This run uses the ASAP7 PDK with modified .lib files. The gates' delay, capacitance and power values were changed, so the results differ from those of the original ASAP7. The other PDK files (.lef, .gds, wire RC) are unchanged.

<file path="config.mk">
export PLATFORM = asap7
export DESIGN_NAME = int_arbiter
export DESIGN_NICKNAME = d
export VERILOG_FILES = /design/src/rtl/int_arbiter.sv
export SDC_FILE = /design/constraint.sdc
export NUM_CORES = 1
export LEC_CHECK = 0
export BUFFER_PORTS_ARGS = -buffer_cell BUFx2_ASAP7_75t_R
export CAP_MARGIN = 10
export CORE_AREA = 1 1 8.8 9.8
export CORNER = WC
export DETAILED_ROUTE_END_ITERATION = 10
export DIE_AREA = 0 0 9.8 10.8
export HOLD_SLACK_MARGIN = 2.0
export PLACE_DENSITY = 0.7
export RECOVER_POWER = 25
export SETUP_SLACK_MARGIN = 30.0
export SYNTH_ARGS = -nofsm -noshare
export SYNTH_HDL_FRONTEND = slang
export SYNTH_SLANG_ARGS = --single-unit
export WC_NLDM_LIB_FILES = /design/modified/asap7sc7p5t_AO_RVT_SS_nldm_211120.lib /design/modified/asap7sc7p5t_INVBUF_RVT_SS_nldm_220122.lib /design/modified/asap7sc7p5t_OA_RVT_SS_nldm_211120.lib /design/modified/asap7sc7p5t_SIMPLE_RVT_SS_nldm_211120.lib /design/modified/asap7sc7p5t_SEQ_RVT_SS_nldm_220123.lib
</file>
<file path="constraint.sdc">
# times in ps, capacitances in fF
create_clock -name clk -period 460 [get_ports clk]
set_clock_uncertainty 10 [all_clocks]
set_input_delay 46 -clock clk [delete_from_list [all_inputs] [get_ports clk]]
set_output_delay 46 -clock clk [all_outputs]
set_load 2 [all_outputs]
</file>
<file path="src/rtl/int_arbiter.sv">
// Interrupt arbiter: synchronizes N external lines, latches rising edges as
// pending, qualifies them with a per-source mask and the global enable, and
// hands one winner to the controller over an ireq/iack handshake.
module int_arbiter #(
  parameter int unsigned N_SRC = 8,
  parameter int unsigned ID_W  = 3,
  parameter bit          RR    = 1'b0
) (
  input  logic             clk,
  input  logic             reset,
  input  logic [N_SRC-1:0] irq_in,
  input  logic             int_enable,
  input  logic             mask_we,
  input  logic [N_SRC-1:0] mask_wdata,
  input  logic             iack,
  output logic             ireq,
  output logic [ID_W-1:0]  int_id,
  output logic [N_SRC-1:0] mask_out,
  output logic [N_SRC-1:0] pending_out
);

  typedef enum logic [1:0] {
    IDLE = 2'd0,
    REQ  = 2'd1,
    GAP  = 2'd2
  } state_t;

  state_t           state;
  state_t           state_nxt;
  logic [N_SRC-1:0] sync1;
  logic [N_SRC-1:0] sync2;
  logic [N_SRC-1:0] sync2_d;
  logic [N_SRC-1:0] mask;
  logic [N_SRC-1:0] pending;
  logic [N_SRC-1:0] pending_nxt;
  logic [N_SRC-1:0] rise;
  logic [N_SRC-1:0] eligible;
  logic [N_SRC-1:0] clr;
  logic             ireq_nxt;
  logic [ID_W-1:0]  int_id_nxt;
  logic [ID_W-1:0]  rr_ptr;
  logic [ID_W-1:0]  rr_ptr_nxt;
  logic [ID_W-1:0]  base;
  logic [ID_W-1:0]  cand;
  logic [ID_W-1:0]  winner;
  logic             found;

  assign rise        = sync2 & ~sync2_d;
  assign eligible    = pending & mask & {N_SRC{int_enable}};
  assign mask_out    = mask;
  assign pending_out = pending;

  // Input synchronizers, edge history and mask register
  always_ff @(posedge clk or posedge reset) begin
    if (reset) begin
      sync1   <= '0;
      sync2   <= '0;
      sync2_d <= '0;
      mask    <= '0;
    end else begin
      sync1   <= irq_in;
      sync2   <= sync1;
      sync2_d <= sync2;
      if (mask_we) mask <= mask_wdata;
    end
  end

  // Winner search: scan upward from base, wrapping; base is 0 for fixed priority
  always_comb begin
    base   = RR ? rr_ptr : '0;
    cand   = '0;
    winner = '0;
    found  = 1'b0;
    for (int unsigned i = 0; i < N_SRC; i++) begin
      cand = ID_W'((32'(base) + i) % N_SRC);
      if (!found && eligible[cand]) begin
        winner = cand;
        found  = 1'b1;
      end
    end
  end

  // Handshake state, request outputs, pending bits and round-robin pointer
  always_ff @(posedge clk or posedge reset) begin
    if (reset) begin
      state   <= IDLE;
      ireq    <= 1'b0;
      int_id  <= '0;
      pending <= '0;
      rr_ptr  <= '0;
    end else begin
      state   <= state_nxt;
      ireq    <= ireq_nxt;
      int_id  <= int_id_nxt;
      pending <= pending_nxt;
      rr_ptr  <= rr_ptr_nxt;
    end
  end

  // Next-state logic; a new edge on the same cycle as a clear keeps the bit set
  always_comb begin
    state_nxt  = state;
    ireq_nxt   = ireq;
    int_id_nxt = int_id;
    rr_ptr_nxt = rr_ptr;
    clr        = '0;
    case (state)
      IDLE: begin
        if (|eligible) begin
          ireq_nxt   = 1'b1;
          int_id_nxt = winner;
          state_nxt  = REQ;
        end
      end
      REQ: begin
        if (iack) begin
          clr        = N_SRC'(1) << int_id;
          ireq_nxt   = 1'b0;
          int_id_nxt = '0;
          state_nxt  = GAP;
          if (RR) begin
            rr_ptr_nxt = (32'(int_id) == N_SRC - 1) ? '0 : int_id + ID_W'(1);
          end
        end else if (!eligible[int_id]) begin
          ireq_nxt   = 1'b0;
          int_id_nxt = '0;
          state_nxt  = IDLE;
        end
      end
      GAP: begin
        ireq_nxt   = 1'b0;
        int_id_nxt = '0;
        state_nxt  = IDLE;
      end
      default: begin
        ireq_nxt   = 1'b0;
        int_id_nxt = '0;
        state_nxt  = IDLE;
      end
    endcase
    pending_nxt = (pending & ~clr) | rise;
  end

endmodule

</file>
<file path="asap7_excerpts/config.mk">
# Some lines of asap7/config.mk
# A value set with ?= is a default, which the design's own settings replace.
export DONT_USE_CELLS          = *x1p*_ASAP7* *xp*_ASAP7*
export DONT_USE_CELLS          += SDF* ICG*
export IO_PLACER_H             ?= M4
export IO_PLACER_V             ?= M5
export MIN_ROUTING_LAYER       ?= M2
export MIN_CLK_ROUTING_LAYER   ?= M4
export MAX_ROUTING_LAYER       ?= M7
</file>
<file path="asap7_excerpts/tech.lef">
# Some lines of asap7/lef/asap7_tech_1x_201209.lef
LAYER M2
  TYPE ROUTING ;
  DIRECTION HORIZONTAL ;
  WIDTH 0.018 ;
  PITCH 0.045 0.036 ;
END M2
LAYER M3
  TYPE ROUTING ;
  DIRECTION VERTICAL ;
  PITCH 0.036 ;
  WIDTH 0.018 ;
END M3
LAYER M4
  TYPE ROUTING ;
  DIRECTION HORIZONTAL ;
  PITCH 0.048 ;
  WIDTH 0.024 ;
END M4
LAYER M5
  TYPE ROUTING ;
  DIRECTION VERTICAL ;
  PITCH 0.048 ;
  WIDTH 0.024 ;
END M5
LAYER M6
  TYPE ROUTING ;
  DIRECTION HORIZONTAL ;
  PITCH 0.064 ;
  WIDTH 0.032 ;
END M6
LAYER M7
  TYPE ROUTING ;
  DIRECTION VERTICAL ;
  PITCH 0.064 ;
  WIDTH 0.032 ;
  TYPE ROUTING ;
  DIRECTION VERTICAL ;
END M7
# Some lines of asap7/lef/asap7sc7p5t_28_R_1x_220121a.lef
SITE asap7sc7p5t
  CLASS CORE ;
  SIZE 0.054 BY 0.270 ;
END asap7sc7p5t
</file>
<file path="asap7_excerpts/setRC.tcl">
# Some lines of asap7/setRC.tcl
# Resistance in kohm and capacitance in fF, per um of wire. Final timing uses extracted values instead.
set_layer_rc -layer M2 -resistance 4.62311E-02 -capacitance 1.84542E-01
set_layer_rc -layer M3 -resistance 3.63251E-02 -capacitance 1.53955E-01
set_layer_rc -layer M4 -resistance 2.03083E-02 -capacitance 1.89434E-01
set_layer_rc -layer M5 -resistance 1.93005E-02 -capacitance 1.71593E-01
set_layer_rc -layer M6 -resistance 1.18619E-02 -capacitance 1.76146E-01
set_layer_rc -layer M7 -resistance 1.25311E-02 -capacitance 1.47030E-01
set_wire_rc -signal -resistance 3.23151E-02 -capacitance 1.73323E-01
set_wire_rc -clock -resistance 5.13971E-02 -capacitance 1.44549E-01
</file>
<file path="asap7_excerpts/modified/cells.lib">
/* Modified .lib (not the original ASAP7 values) */
/* An excerpt, not the whole library; the values are the modified ones that the flow read. It holds,
   for a selection of cell families, the type with the most total area after synthesis of the first
   run. Some cells of the worst setup path after layout of the first run are included. Delay tables
   are given for some arcs of that path, cut to the rows and columns near its slews and loads.
   Further tables are examples, with their first few index points only. All files have the units and
   conditions of the first. Everything else is left out. */
/* /design/modified/asap7sc7p5t_AO_RVT_SS_nldm_211120.lib (modified) */
library (asap7sc7p5t_AO_RVT_SS_nldm_211120) {
  delay_model : table_lookup;
  capacitive_load_unit (1,ff);
  leakage_power_unit : "1pW";
  time_unit : "1ps";
  voltage_unit : "1V";
  nom_voltage : 0.63;
  lu_table_template (delay_template_7x7_x1) {
    variable_1 : input_net_transition;
    variable_2 : total_output_net_capacitance;
  }
  power_lut_template (power_template_7x7_x1) {
    variable_1 : input_transition_time;
    variable_2 : total_output_net_capacitance;
  }
  cell (AO21x1_ASAP7_75t_R) {
    area : 0.08748;
    leakage_power () {
      value : 2329.53;
    }
    pin (Y) {
      direction : output;
      function : "(A1 * A2) + (B)";
      internal_power () {
        related_pin : "B";
        when : "(!A1 * !A2)";
        rise_power (power_template_7x7_x1) {
          index_1 ("5, 10");
          index_2 ("0.72, 1.44, 2.88");
          values ( \
            "0.104035, 0.107448, 0.110056", \
            "0.101021, 0.104566, 0.107421" \
          );
        }
      }
    }
    pin (A1) {
      direction : input;
      capacitance : 0.401315;
    }
    pin (A2) {
      direction : input;
      capacitance : 0.412037;
    }
    pin (B) {
      direction : input;
      capacitance : 0.41273;
    }
  }
  cell (AOI21x1_ASAP7_75t_R) {
    area : 0.11664;
    pin (Y) {
      direction : output;
      function : "(!A1 * !B) + (!A2 * !B)";
      timing () {
        related_pin : "A2";
        timing_sense : negative_unate;
        timing_type : combinational;
        cell_rise (delay_template_7x7_x1) {
          index_1 ("10, 20, 40");
          index_2 ("2.88, 5.76");
          values ( \
            "22.8454, 36.716", \
            "24.8377, 38.7228", \
            "28.6661, 42.5575" \
          );
        }
      }
    }
    pin (A1) {
      direction : input;
      capacitance : 0.802971;
    }
    pin (A2) {
      direction : input;
      capacitance : 0.690575;
    }
    pin (B) {
      direction : input;
      capacitance : 0.831753;
    }
  }
}
/* /design/modified/asap7sc7p5t_INVBUF_RVT_SS_nldm_220122.lib (modified) */
library (asap7sc7p5t_INVBUF_RVT_SS_nldm_211120) {
  lu_table_template (delay_template_7x7_x1) {
    variable_1 : input_net_transition;
    variable_2 : total_output_net_capacitance;
  }
  power_lut_template (power_template_7x7_x1) {
    variable_1 : input_transition_time;
    variable_2 : total_output_net_capacitance;
  }
  cell (BUFx2_ASAP7_75t_R) {
    area : 0.0729;
    leakage_power () {
      value : 2338.52;
    }
    pin (Y) {
      direction : output;
      function : "A";
      timing () {
        related_pin : "A";
        timing_sense : positive_unate;
        timing_type : combinational;
        cell_rise (delay_template_7x7_x1) {
          index_1 ("5, 10, 20");
          index_2 ("1.44, 2.88");
          values ( \
            "19.0375, 23.1697", \
            "20.5173, 24.668", \
            "23.3197, 27.4329" \
          );
        }
      }
    }
    pin (A) {
      direction : input;
      capacitance : 0.521695;
    }
  }
  cell (INVx1_ASAP7_75t_R) {
    area : 0.04374;
    leakage_power () {
      value : 650.585;
    }
    pin (Y) {
      direction : output;
      function : "!A";
      internal_power () {
        related_pin : "A";
        rise_power (power_template_7x7_x1) {
          index_1 ("5, 10");
          index_2 ("0.72, 1.44, 2.88");
          values ( \
            "0.0805379, 0.0817811, 0.082665", \
            "0.0782356, 0.0800077, 0.0810496" \
          );
        }
      }
    }
    pin (A) {
      direction : input;
      capacitance : 0.44565;
    }
  }
  cell (INVx2_ASAP7_75t_R) {
    area : 0.05832;
    pin (Y) {
      direction : output;
      function : "!A";
      timing () {
        related_pin : "A";
        timing_sense : negative_unate;
        timing_type : combinational;
        cell_fall (delay_template_7x7_x1) {
          index_1 ("80, 160");
          index_2 ("1.44, 2.88, 5.76");
          values ( \
            "15.6853, 21.237, 29.4484", \
            "21.1079, 28.7558, 40.3003" \
          );
        }
      }
    }
    pin (A) {
      direction : input;
      capacitance : 0.854207;
    }
  }
}
/* /design/modified/asap7sc7p5t_OA_RVT_SS_nldm_211120.lib (modified) */
library (asap7sc7p5t_OA_RVT_SS_nldm_211120) {
  lu_table_template (delay_template_7x7_x1) {
    variable_1 : input_net_transition;
    variable_2 : total_output_net_capacitance;
  }
  cell (OA21x2_ASAP7_75t_R) {
    area : 0.10206;
    leakage_power () {
      value : 3244.38;
    }
    pin (Y) {
      direction : output;
      function : "(A1 * B) + (A2 * B)";
      timing () {
        related_pin : "A1";
        timing_sense : positive_unate;
        timing_type : combinational;
        cell_rise (delay_template_7x7_x1) {
          index_1 ("5, 10, 20");
          index_2 ("1.44, 2.88");
          values ( \
            "25.9697, 30.9596", \
            "27.2864, 32.2832", \
            "30.2554, 35.2284" \
          );
        }
      }
    }
    pin (A1) {
      direction : input;
      capacitance : 0.471965;
    }
    pin (A2) {
      direction : input;
      capacitance : 0.49949;
    }
    pin (B) {
      direction : input;
      capacitance : 0.489079;
    }
  }
}
/* /design/modified/asap7sc7p5t_SIMPLE_RVT_SS_nldm_211120.lib (modified) */
library (asap7sc7p5t_SIMPLE_RVT_SS_nldm_211120) {
  lu_table_template (delay_template_7x7_x1) {
    variable_1 : input_net_transition;
    variable_2 : total_output_net_capacitance;
  }
  cell (AND3x1_ASAP7_75t_R) {
    area : 0.08748;
    leakage_power () {
      value : 1537.96;
    }
    pin (Y) {
      direction : output;
      function : "(A * B * C)";
    }
    pin (A) {
      direction : input;
      capacitance : 0.477341;
    }
    pin (B) {
      direction : input;
      capacitance : 0.444686;
    }
    pin (C) {
      direction : input;
      capacitance : 0.443998;
    }
  }
  cell (AND4x1_ASAP7_75t_R) {
    area : 0.10206;
    pin (Y) {
      direction : output;
      function : "(A * B * C * D)";
      timing () {
        related_pin : "B";
        timing_sense : positive_unate;
        timing_type : combinational;
        cell_fall (delay_template_7x7_x1) {
          index_1 ("20, 40");
          index_2 ("0.72, 1.44");
          values ( \
            "25.716, 29.5556", \
            "31.6698, 35.5943" \
          );
        }
      }
    }
    pin (A) {
      direction : input;
      capacitance : 0.481163;
    }
    pin (B) {
      direction : input;
      capacitance : 0.444519;
    }
    pin (C) {
      direction : input;
      capacitance : 0.441359;
    }
    pin (D) {
      direction : input;
      capacitance : 0.458038;
    }
  }
  cell (NAND2x1_ASAP7_75t_R) {
    area : 0.08748;
    leakage_power () {
      value : 897.512;
    }
    pin (Y) {
      direction : output;
      function : "(!A) + (!B)";
      timing () {
        related_pin : "A";
        timing_sense : negative_unate;
        timing_type : combinational;
        cell_rise (delay_template_7x7_x1) {
          index_1 ("5, 10, 20");
          index_2 ("0.72, 1.44, 2.88");
          values ( \
            "16.6058, 21.8713, 32.1804", \
            "18.4298, 23.7405, 34.0924", \
            "22.3544, 27.6329, 37.9851" \
          );
        }
      }
    }
    pin (A) {
      direction : input;
      capacitance : 0.813911;
    }
    pin (B) {
      direction : input;
      capacitance : 0.813511;
    }
  }
  cell (NOR2x1_ASAP7_75t_R) {
    area : 0.08748;
    leakage_power () {
      value : 1176.7;
    }
    pin (Y) {
      direction : output;
      function : "(!A * !B)";
      timing () {
        related_pin : "A";
        timing_sense : negative_unate;
        timing_type : combinational;
        cell_rise (delay_template_7x7_x1) {
          index_1 ("5, 10");
          index_2 ("0.72, 1.44");
          values ( \
            "7.94848, 10.599", \
            "8.87878, 11.549" \
          );
        }
      }
    }
    pin (A) {
      direction : input;
      capacitance : 0.714556;
    }
    pin (B) {
      direction : input;
      capacitance : 0.726297;
    }
  }
  cell (OR3x1_ASAP7_75t_R) {
    area : 0.08748;
    leakage_power () {
      value : 1141.65;
    }
    pin (Y) {
      direction : output;
      function : "(A) + (B) + (C)";
      timing () {
        related_pin : "C";
        timing_sense : positive_unate;
        timing_type : combinational;
        cell_fall (delay_template_7x7_x1) {
          index_1 ("10, 20, 40");
          index_2 ("0.72, 1.44");
          values ( \
            "45.6117, 51.3071", \
            "47.6785, 53.3651", \
            "51.4603, 57.1402" \
          );
        }
      }
    }
    pin (A) {
      direction : input;
      capacitance : 0.494261;
    }
    pin (B) {
      direction : input;
      capacitance : 0.459813;
    }
    pin (C) {
      direction : input;
      capacitance : 0.460282;
    }
  }
  cell (TIEHIx1_ASAP7_75t_R) {
    area : 0.04374;
    leakage_power () {
      value : 0.925386;
    }
    pin (H) {
      direction : output;
      function : "1";
    }
  }
}
/* /design/modified/asap7sc7p5t_SEQ_RVT_SS_nldm_220123.lib (modified) */
library (asap7sc7p5t_SEQ_RVT_SS_nldm_220123) {
  lu_table_template (delay_template_7x7) {
    variable_1 : input_net_transition;
    variable_2 : total_output_net_capacitance;
  }
  power_lut_template (passive_power_template_7x1) {
    variable_1 : input_transition_time;
  }
  cell (DFFASRHQNx1_ASAP7_75t_R) {
    area : 0.37908;
    leakage_power () {
      value : 4524.96;
    }
    pin (QN) {
      direction : output;
      function : "IQN";
      timing () {
        related_pin : "CLK";
        timing_sense : non_unate;
        timing_type : rising_edge;
        cell_rise (delay_template_7x7) {
          index_1 ("20, 40, 80");
          index_2 ("2.88, 5.76, 11.52");
          values ( \
            "104.657, 127.417, 166.985", \
            "111.714, 134.483, 174.114", \
            "122.835, 145.603, 185.224" \
          );
        }
      }
    }
    pin (CLK) {
      direction : input;
      capacitance : 0.429642;
      internal_power () {
        when : "(!D * !RESETN * !SETN * !QN)";
        rise_power (passive_power_template_7x1) {
          index_1 ("5, 10");
          values ( \
            "0.227127, 0.225445" \
          );
        }
      }
    }
    pin (D) {
      direction : input;
      capacitance : 0.522533;
    }
    pin (RESETN) {
      direction : input;
      capacitance : 0.696985;
    }
    pin (SETN) {
      direction : input;
      capacitance : 1.01615;
    }
    ff (IQN,IQNN) {
      clear : "!SETN";
      clocked_on : "CLK";
      next_state : "!D";
      preset : "!RESETN";
    }
  }
}
</file>
# results with the modified .lib
* The excerpt's cells in the synthesized netlist of the first run
** Instances and area
- DFFASRHQNx1 :: number 45, area of all instances 17.059 um^2
- INVx1 :: number 41, area of all instances 1.793 um^2
- AO21x1 :: number 13, area of all instances 1.137 um^2
- NAND2x1 :: number 12, area of all instances 1.050 um^2
- OA21x2 :: number 10, area of all instances 1.021 um^2
- AOI21x1 :: number 7, area of all instances 0.816 um^2
- NOR2x1 :: number 9, area of all instances 0.787 um^2
- AND3x1 :: number 8, area of all instances 0.700 um^2
- BUFx2 :: number 8, area of all instances 0.583 um^2
- INVx2 :: number 7, area of all instances 0.408 um^2
- OR3x1 :: number 3, area of all instances 0.262 um^2
- AND4x1 :: number 2, area of all instances 0.204 um^2
- TIEHIx1 :: number 1, area of all instances 0.044 um^2
- types not in the excerpt (14) :: number 29, area of all instances 3.470 um^2
- all cells :: number 195, area of all instances 29.335 um^2

* Worst setup path after layout of the first run, arc by arc
With extracted wires. A load is pins plus wire; the timer also models wire resistance, so a delay can differ from the table's value at that load.
** Start of the path
- Path type :: reg2reg
- Clock arrival at the launching flip-flop :: 61.4 ps
** Arc by arc
- DFFASRHQNx1 :: arc CLK to QN, transitions rise to rise, wire delay to the input 0.0 ps, input slew 46.1 ps, output load 7.95 fF, cell delay 150.8 ps
- INVx2 :: arc A to Y, transitions rise to fall, wire delay to the input 0.9 ps, input slew 138.2 ps, output load 2.27 fF, cell delay 23.6 ps
- AND4x1 :: arc B to Y, transitions fall to fall, wire delay to the input 0.1 ps, input slew 27.4 ps, output load 0.50 fF, cell delay 26.7 ps
- OR3x1 :: arc C to Y, transitions fall to fall, wire delay to the input 0.0 ps, input slew 10.8 ps, output load 0.44 fF, cell delay 43.6 ps
- AO32x1 :: arc A2 to Y, transitions fall to fall, wire delay to the input 0.0 ps, input slew 16.2 ps, output load 1.34 fF, cell delay 37.4 ps
- AOI21x1 :: arc A2 to Y, transitions fall to rise, wire delay to the input 0.1 ps, input slew 18.8 ps, output load 3.12 fF, cell delay 25.7 ps
- AO32x1 :: arc A3 to Y, transitions rise to rise, wire delay to the input 0.1 ps, input slew 42.0 ps, output load 0.64 fF, cell delay 30.5 ps
** At the end point
- Arrival :: 401.0 ps
- Data required time :: 490.1 ps
- Path slack :: 89.0 ps

# results with the modified .lib
==> flow_summary_export.csv, run 1 <==
group,metric,value,unit
routing,routed-via-count,1983,
floorplanning,die_y,10.80,µm
global_routing,grt_pass1_wl,827,µm
cts,h-tree-depth,2,
global_routing,grt_pass1_vias,1958,
timing,tns,0,ps
outcome,violations,"max-slew violations",
cts,insertion_delay,64,ps
power,irDropWorstVdd,1.420,mV
routing,dr_wl_m4,38,µm
timing,fin_crit_sh,0.8064,
synthesis,synthesis.area,29.34,µm²
cts,tritoncts,"done",
place,hpwl,371.9,µm
synthesis,ys_types,27,
power,p_comb_frac,0.338,
synthesis,synth_top_area_cell,"DFFASRHQNx1",
cts,cts_buffers,5,
setup_path,setup.worst_path.end_class,"register",
floorplanning,fp.dieW,9.800,µm
synthesis,synth_top_area_frac,0.5815,
setup_path,rrSetupSlack,89,ps
floorplanning,num_rows,32,
synthesis,syn_area_per_cell,0.1504,µm²
power,p_int,0.0001449,W
routing,vias_per_cell,5.359,
floorplanning,io_pins,41,
setup_path,reg2reg_depth,6,
cts,cts_setup_buffers,0,
timing,hold_viol,0,
finish,nNetsFinal,326,
synthesis,synth_warnings,1,
setup_path,worstPathArrival,401,ps
power,pwr-share-seq,0.484,
setup_path,crit_path_start_kind,"register",
floorplanning,core_area,66.72,µm²
timing,period_needed,371.0,ps
global_routing,gr-total-overflow,0,
cts,cts_root_buf,"BUFx2",
routing,wl_m3,277,µm
global_routing,track_usage,0.06178,
cts,cts-resized-gates,0,
synthesis,yosysMostFrequentCell,"DFFASRHQNx1",
routing,dr.pass1.iters,3,
synthesis,ys.flop_type,"DFFASRHQNx1",
outcome,outcome,"finished, violations left",
synthesis,synth_seq_cells,45,
min_path,hp-class,"input port to register",
finish,instances_no_fill,370,
cts,cts_buffer_depth,2,
min_path,hold_path_depth,5,
power,p_clk_frac,0.179,
timing,final_max_slew_viol_count,46,
setup_path,r2r_start,"int_id[1]",
cts,cts.sinks,45,
finish,diodes,0,
routing,m2_length,171,µm
synthesis,syn_inst,195,
setup_path,path_class,"register to register",
power,sw_frac_of_total,0.3410,
power,power.density,5848,nW/µm²
global_routing,grt_max_degree,46,
finish,syn2layout_area_growth,28.53,%
routing,first_iter_violations,30,
setup_path,crit_start,"int_id[1]",
place,placed_cells,328,
timing,max_freq,2696,MHz
synthesis,synthTopCellsByCount,"DFFASRHQNx1 (45), INVx1 (41), AO21x1 (13)",
setup_path,required,490,ps
synthesis,ys_seq_area_frac,0.5815,
finish,drive_gt1_frac,0.3464,
timing,rsz0062_at_grt,"false",
place,place.gp.congestion,0.5693,
place,io_buffers,40,
routing,drc,0,
cts,hold_buffers,33,
min_path,min_from,"mask_wdata[6]",
min_path,min_to,"mask_out[6]",
synthesis,async_reset_ff_frac,1.000,
routing,routed_wl,510,µm
cts,clkTransAtPathRegs,51,ps
synthesis,ys_top_cells_by_area,"DFFASRHQNx1 (58%), INVx1 (6.1%), AO21x1 (3.9%), NAND2x1 (3.6%), OA21x2 (3.5%)",
flow_run,drv_cap,0,
power,total_leakage_power,366.2,nW
power,power,0.0002205,W
setup_path,cp_max_fo,11,
routing,ant_nets,0,
timing,maxSlewHeadroom,-0.2156,
setup_path,rr_endpoint,"ireq",
timing,timing_worst_slew_pin_value,389.0,ps
timing,setup_viol,0,
floorplanning,die_area,105.8,µm²
power,switchingPower,0.00007520,W
floorplanning,initial_core_util,0.4397,
routing,avgRoutedWirePerCell,1.378,µm
## cell usage in the layout (no fill, tap or decap)
cell type,count
AND2x2,4
AND2x4,2
AND3x1,8
AND4x1,2
AO21x1,13
AO221x1,2
AO22x1,1
AO32x1,3
AOI21x1,7
BUFx2,79
DFFASRHQNx1,45
INVx1,42
INVx2,7
INVx3,1
INVx4,1
INVx6,1
NAND2x1,12
NOR2x1,9
NOR2x2,1
NOR3x1,1
OA21x2,10
OAI21x1,5
OAI22x1,1
OR3x1,3
OR4x1,1
TIEHIx1,45
## final cells by class
cell class                      instances  area, µm²
Fill cell                             397      29.01
Sequential cell                        45      17.06
Multi-Input combinational cell         85      8.529
Timing Repair Buffer                   74      5.395
Inverter                               49      2.274
Tie cell                               45      1.968
Tap cell                               64      1.866
Clock buffer                            5     0.3645
Clock inverter                          3     0.2479
## flip-flops by register name, summed over array words and instances, names as in the netlist
name         count
mask_out         8
pending_out      8
sync1            8
sync2            8
sync2_d          8
int_id           3
ireq             1
state            1
## logic make-up (layout without fill, tap and decap cells)
logic type	count (synthesis)	after routing	synth area share
simple gates	43	43	0.1382
other cells	1	45	0.001491
buf+inv	64	131	0.1262
flops	45	45	0.5815
compound gates	42	42	0.1526
## power by group through the flow
stage               Sequential, W  Combinational, W   Clock, W
floorplan                0.000105         0.0000697          0
global placement         0.000109         0.0000708          0
detailed placement       0.000109         0.0000710          0
CTS                      0.000107         0.0000747  0.0000395
global route             0.000108         0.0000782  0.0000418
finish                   0.000107         0.0000745  0.0000394
## worst max-delay path by stage
stage | endpoint | slack [ps] | depth (start not counted)
2_1_floorplan | ireq | 119 | 7
3_3_place_gp | ireq | 98 | 6
3_5_place_dp | ireq | 92 | 6
4_1_cts | ireq | 91 | 6
5_1_grt | ireq | 81 | 6
6_report | ireq | 89 | 6
## stage by stage
stage	area [µm²]	hold slack (ps)	util	setup slack, ps
global placement	34.63	36.74	0.5190	98.25
global route	37.70	8.254	0.5651	81.41
detailed placement	34.63	36.88	0.5190	92.03
CTS	37.65	2.711	0.5642	91.21
finish	37.70	11.33	0.5651	89.04
floorplan	31.26	16.77	-	119.1
## layer usage
layer / global-route usage / vias to the layer above / part of all wire
M7: 0 / - / 0
M5: 0.02512 / 0 / 0.045
M2: 0.1130 / 1094 / 0.34
M3: 0.1411 / 96 / 0.54
M1: - / 766 / -
M4: 0.02124 / 27 / 0.075
M6: 0 / 0 / 0
## worst max-delay path, stage by stage (launching register included)
cell and delay (ps):
DFFASRHQNx1 151, INVx2 24, AND4x1 27, OR3x1 44, AO32x1 37, AOI21x1 26, AO32x1 31
Power figures use the tool's default switching activity.
==> run 2, diff against run 1 <==
ABC_AREA = 1   (was unset)
CORE_AREA = 1 1 9.1 10.1   (was 1 1 8.8 9.8)
DIE_AREA = 0 0 10.1 11.1   (was 0 0 9.8 10.8)
PLACE_DENSITY = 0.69   (was 0.7)
clock period = 390 ps   (was 460 ps; I/O delays follow)
# results with the modified .lib
==> flow_summary_export.csv, run 2 <==
group,metric,value,unit
outcome,violations,"max-slew violations",
outcome,outcome,"finished, violations left",
timing,max_freq,3277,MHz
setup_path,required,341,ps
routing,routed-via-count,2061,
routing,m2_length,183,µm
power,switchingPower,0.0001018,W
power,power.density,6718,nW/µm²
floorplanning,initial_core_util,0.4336,
synthesis,ys.flop_type,"DFFASRHQNx1",
power,p_clk_frac,0.151,
cts,cts.sinks,45,
finish,nNetsFinal,372,
finish,syn2layout_area_growth,32.17,%
setup_path,worstPathArrival,256,ps
setup_path,cp_max_fo,7,
global_routing,grt_pass1_wl,908,µm
finish,mostFrequentLayoutCell,"BUFx2",
cts,insertion_delay,61,ps
place,io_buffers,40,
finish,ff_latch_area,17.06,µm²
routing,avgRoutedWirePerCell,1.266,µm
cts,cts_setup_buffers,0,
finish,fillers,380,
routing,ant_nets,0,
synthesis,synthesis.area,31.09,µm²
flow_run,drv_cap,0,
timing,final_max_slew_viol_count,46,
cts,tritoncts,"done",
floorplanning,die_area,112.1,µm²
power,total_leakage_power,392.1,nW
finish,layout_common_cells,"BUFx2 (95), INVx1 (64), DFFASRHQNx1 (45), TIEHIx1 (45), NOR2x1 (41)",
power,sw_frac_of_total,0.3688,
routing,drc,0,
cts,h-tree-depth,2,
finish,utilization,0.5731,
global_routing,grt_pass1_vias,2082,
timing,tns,0,ps
synthesis,async_reset_ff_frac,1.000,
timing,setup_ws,84.82,ps
timing,setup_viol,0,
cts,cts_root_buf,"BUFx2",
place,hpwl,381.8,µm
timing,rsz0062_at_grt,"false",
global_routing,grt_max_degree,46,
routing,routed_wl,528,µm
synthesis,ys_types,17,
timing,fin_crit_sh,0.7825,
routing,wl_m3,290,µm
synthesis,syn_area_per_cell,0.1407,µm²
timing,hold_viol,0,
min_path,hp-class,"input port to register",
synthesis,synth_top_area_cell,"DFFASRHQNx1",
setup_path,setup.worst_path.end_class,"output port",
finish,multi_input_area,9.842,µm²
setup_path,path_class,"register to output port",
synthesis,synth_warnings,1,
power,power,0.0002760,W
synthesis,syn_inst,221,
routing,dr.pass1.iters,3,
timing,maxSlewHeadroom,-0.2269,
place,dp_slack,101.2,ps
synthesis,synth_top_area_frac,0.5488,
power,p_comb_frac,0.387,
synthesis,synth_seq_cells,45,
finish,diodes,0,
floorplanning,fp.dieW,10.10,µm
synthesis,yosysMostFrequentCell,"INVx1",
global_routing,gr-total-overflow,0,
power,irDropWorstVdd,2.294,mV
global_routing,track_usage,0.06267,
cts,cts_buffers,5,
timing,timing_worst_slew_pin_value,392.6,ps
cts,clkTransAtPathRegs,45,ps
timing,period_needed,305.2,ps
floorplanning,io_pins,41,
power,pwr-share-seq,0.462,
cts,cts_buffer_depth,2,
routing,top_layer,"M5",
routing,vias_per_cell,4.942,
finish,drive_gt1_frac,0.3020,
power,p_int,0.0001738,W
floorplanning,core_area,71.69,µm²
routing,first_iter_violations,24,
place,place.gp.congestion,0.5218,
synthesis,ys_top_cells_by_area,"DFFASRHQNx1 (55%), NOR2x1 (12%), INVx1 (8.9%), NOR3x1 (6.2%), AOI21x1 (4.1%)",
synthesis,synthTopCellsByCount,"INVx1 (63), DFFASRHQNx1 (45), NOR2x1 (41)",
floorplanning,num_rows,33,
routing,dr_wl_m4,28,µm
floorplanning,die_y,11.10,µm
setup_path,crit_path_start_kind,"register",
synthesis,ys_seq_area_frac,0.5488,
==> run 2: cell types whose count changed after synthesis, sizes merged, moves of 7 or more <==
cell	before	now
INV	49	71
NOR2	10	41
NOR3	1	12
OA21	10	1
OAI22	1	8
NAND2	12	0
==> run 2: layout make-up <==
class | instances | area share
flip-flops and latches | 45 | 0.4152
multi-input cells | 93 | 0.2395
repair buffers | 90 | 0.1597
inverters | 71 | 0.07949
tie cells | 45 | 0.04791
well taps | 66 | 0.04684
clock buffers | 5 | 0.008872
clock inverters | 2 | 0.002484
==> run 2: final timing paths <==
kind                                start             end  cells after the start  slack, ps
max                             int_id[2]       int_id[2]                      2         85
min                            int_enable       int_id[0]                      8         13
max reg2reg                pending_out[1]            ireq                      9         97
min reg2reg                      sync1[5]        sync2[5]                      1         44
max in group asynchronous           reset  pending_out[2]                      3        216
min in group asynchronous           reset        sync2[5]                      3         77
==> run 2: power by group through the flow <==
stage	Clock (W)	Sequential, W	Combinational (W)
floorplan	0	0.000128	0.0000842
global placement	0	0.000130	0.0000994
detailed placement	0	0.000130	0.000100
CTS	0.0000423	0.000127	0.000107
global route	0.0000450	0.000129	0.000114
finish	0.0000417	0.000127	0.000107
==> run 2: repair_timing <==
action                                  CTS  global route
hold endpoints to repair                 33             0
resized for setup                         0             0
hold buffers                             50             0
endpoints found under the setup margin    0             0
==> run 2: metal layers <==
layer	track usage	vias to the layer above
M7	0	-
M6	0	0
M5	0.02481	0
M4	0.02000	33
M3	0.1395	73
M2	0.1195	1103
M1	-	852
==> run 2: stage by stage <==
stage	cells	instance area, µm²	hold slack, ps
global route	417	41.09	10.63
global placement	360	36.99	29.77
detailed placement	360	36.99	29.90
CTS	417	41.10	12.48
floorplan	265	33.01	9.766
finish	417	41.09	13.36
==> run 2: cells by family (layout without fill, tap and decap cells) <==
logic type	count (synthesis)	in the layout	synth area share
buf+inv	82	168	0.1332
simple gates	64	64	0.2083
flops	45	45	0.5488
compound gates	29	29	0.1083
other cells	1	45	0.001407
==> run 2: worst max-delay path: stages (launching register included) <==
cell	delay, ps
DFFASRHQNx1	136
INVx2	28
BUFx2	30
==> run 3, diff against run 2 <==
clock period = 309 ps   (was 390 ps; I/O delays follow)
# results with the modified .lib
==> flow_summary_export.csv, run 3 (same netlist as run 2, synthesis figures left out) <==
group,metric,value,unit
min_path,hp-class,"input port to register",
cts,clkTransAtPathRegs,51,ps
cts,cts_buffer_depth,2,
finish,nNetsFinal,420,
global_routing,use_m3,0.1392,
timing,maxSlewHeadroom,-0.2301,
global_routing,gr-total-overflow,0,
place,hpwl,400.1,µm
place,io_buffers,40,
power,irDropWorstVdd,2.942,mV
routing,routed_wl,568,µm
routing,drc,0,
floorplanning,die_area,112.1,µm²
setup_path,path_class,"register to output port",
global_routing,grt_pass1_vias,2142,
finish,mostFrequentLayoutCell,"BUFx2",
timing,timing_worst_slew_pin_value,393.6,ps
routing,dr_wl_m4,35,µm
timing,max_freq,3605,MHz
floorplanning,fp.dieW,10.10,µm
power,p_clk_frac,0.153,
finish,diodes,0,
timing,rsz0062_at_grt,"true",
place,placed_cell_area,37.65,µm²
outcome,violations,"max-slew violations",
power,p_int,0.0002480,W
timing,hold_viol,0,
global_routing,track_usage,0.06418,
floorplanning,initial_core_util,0.4336,
power,p_comb_frac,0.457,
finish,syn2layout_area_growth,46.81,%
floorplanning,num_rows,33,
setup_path,worstPathArrival,236,ps
global_routing,grt_pass1_wl,921,µm
setup_path,required,268,ps
global_routing,use_m2,0.1256,
floorplanning,core_area,71.69,µm²
timing,tns,0,ps
routing,wl_m3,300,µm
cts,cts_buffers,5,
routing,first_iter_violations,45,
routing,m2_length,204,µm
cts,cts_root_buf,"BUFx2",
power,total_leakage_power,506.2,nW
cts,cts.sinks,45,
finish,layout_common_cells,"BUFx2 (121), INVx1 (59), DFFASRHQNx1 (45), TIEHIx1 (45), NOR2x1 (40)",
setup_path,critPathSlowestCell,"DFFASRHQNx1",
power,power.density,8577,nW/µm²
finish,final_cell_area,45.64,µm²
setup_path,crit_chain,"BUFx3 -> INVx2 -> BUFx6f",
setup_path,critPathBufInv,3,
power,power,0.0003914,W
finish,drive_gt1_frac,0.4100,
setup_path,cp_top_family,"flip-flops",
timing,final_max_slew_viol_count,46,
routing,routed-via-count,2245,
floorplanning,io_pins,41,
timing,fin_crit_sh,0.8976,
finish,ff_latch_area,17.06,µm²
timing,setup_viol,0,
floorplanning,die_y,11.10,µm
cts,insertion_delay,64,ps
setup_path,setup.worst_path.end_class,"output port",
outcome,outcome,"finished, violations left",
flow_run,drv_cap,0,
global_routing,grt_max_degree,46,
timing,period_needed,277.4,ps
routing,ant_nets,0,
setup_path,crit_path_start_kind,"register",
place,place.gp.congestion,0.5301,
routing,dr.pass1.iters,4,
routing,avgRoutedWirePerCell,1.219,µm
global_routing,use_m4,0.02222,
cts,tritoncts,"done",
timing,hold_slack,4.487,ps
finish,fillers,392,
global_routing,busiest_layer,"M3",
setup_path,cp_max_fo,3,
finish,multi_input_area,10.18,µm²
power,pwr-share-seq,0.391,
power,switchingPower,0.0001429,W
routing,vias_per_cell,4.818,
setup_path,max_stage_delay,116,ps
power,sw_frac_of_total,0.3651,
cts,h-tree-depth,2,
run 3: cell types whose count changed in the layout (fill, tap and decap cells not counted), sizes merged:
cell  before  now
INV       73   74
BUF       95  143
run 3: metrics by stage:
stage / setup WS (ps) / utilization / instances
global placement: 24.58 / 0.5251 / 369
floorplan: 33.51 / - / 265
global route: 21.34 / 0.6366 / 466
CTS: 29.29 / 0.6172 / 452
finish: 31.63 / 0.6366 / 466
detailed placement: 22.69 / 0.5251 / 369
run 3: timing repair:
item                                    4_1_cts  5_1_grt
pin swaps                                     2        3
hold buffers                                 58        1
gates resized for setup                      11       17
hold endpoints to repair                     62        1
setup buffers                                17       13
endpoints found under the setup margin       13       20
run 3: power groups by stage:
stage | sequential, W | clock [W] | combinational [W]
final | 0.000153 | 0.0000597 | 0.000179
after global routing | 0.000154 | 0.0000644 | 0.000188
after CTS | 0.000153 | 0.0000597 | 0.000170
after detailed placement | 0.000162 | 0 | 0.000135
after global placement | 0.000161 | 0 | 0.000134
after floorplan | 0.000161 | 0 | 0.000106
run 3: worst register-to-register path, stage by stage (launching register included):
cell and delay, ps:
DFFASRHQNx1 110, BUFx3 32, NOR2x1 9, INVx1 9, AOI21x1 17, NOR3x1 19, INVx2 12, NOR3x1 11
NOR2x2 12, AOI21x1 10, INVx1 8
run 3: final timing paths:
check,cells after the start,from,end,slack [ps]
setup / recovery,3,pending_out[0],pending_out[0],32
setup reg to reg,10,pending_out[2],ireq,33
max in group asynchronous,3,reset,sync2_d[1],147
hold reg to reg,1,sync1[5],sync2[5],45
hold / removal,8,int_enable,int_id[2],4
min in group asynchronous,3,reset,sync1[7],64
run 3: cell type report:
cell class | instances | share of cell area
tie | 45 | 0.04313
inverter | 71 | 0.07316
clock buffer | 5 | 0.007987
sequential | 45 | 0.3738
timing repair buffer | 138 | 0.2313
multi-input combinational | 93 | 0.2230
clock inverter | 3 | 0.005431
tap | 66 | 0.04217
run 3: per-layer routing:
layer,vias to the layer above,share of wire
M1,947,-
M7,-,0
M5,0,0.048
M3,83,0.53
M2,1181,0.36
M6,0,0
M4,34,0.062
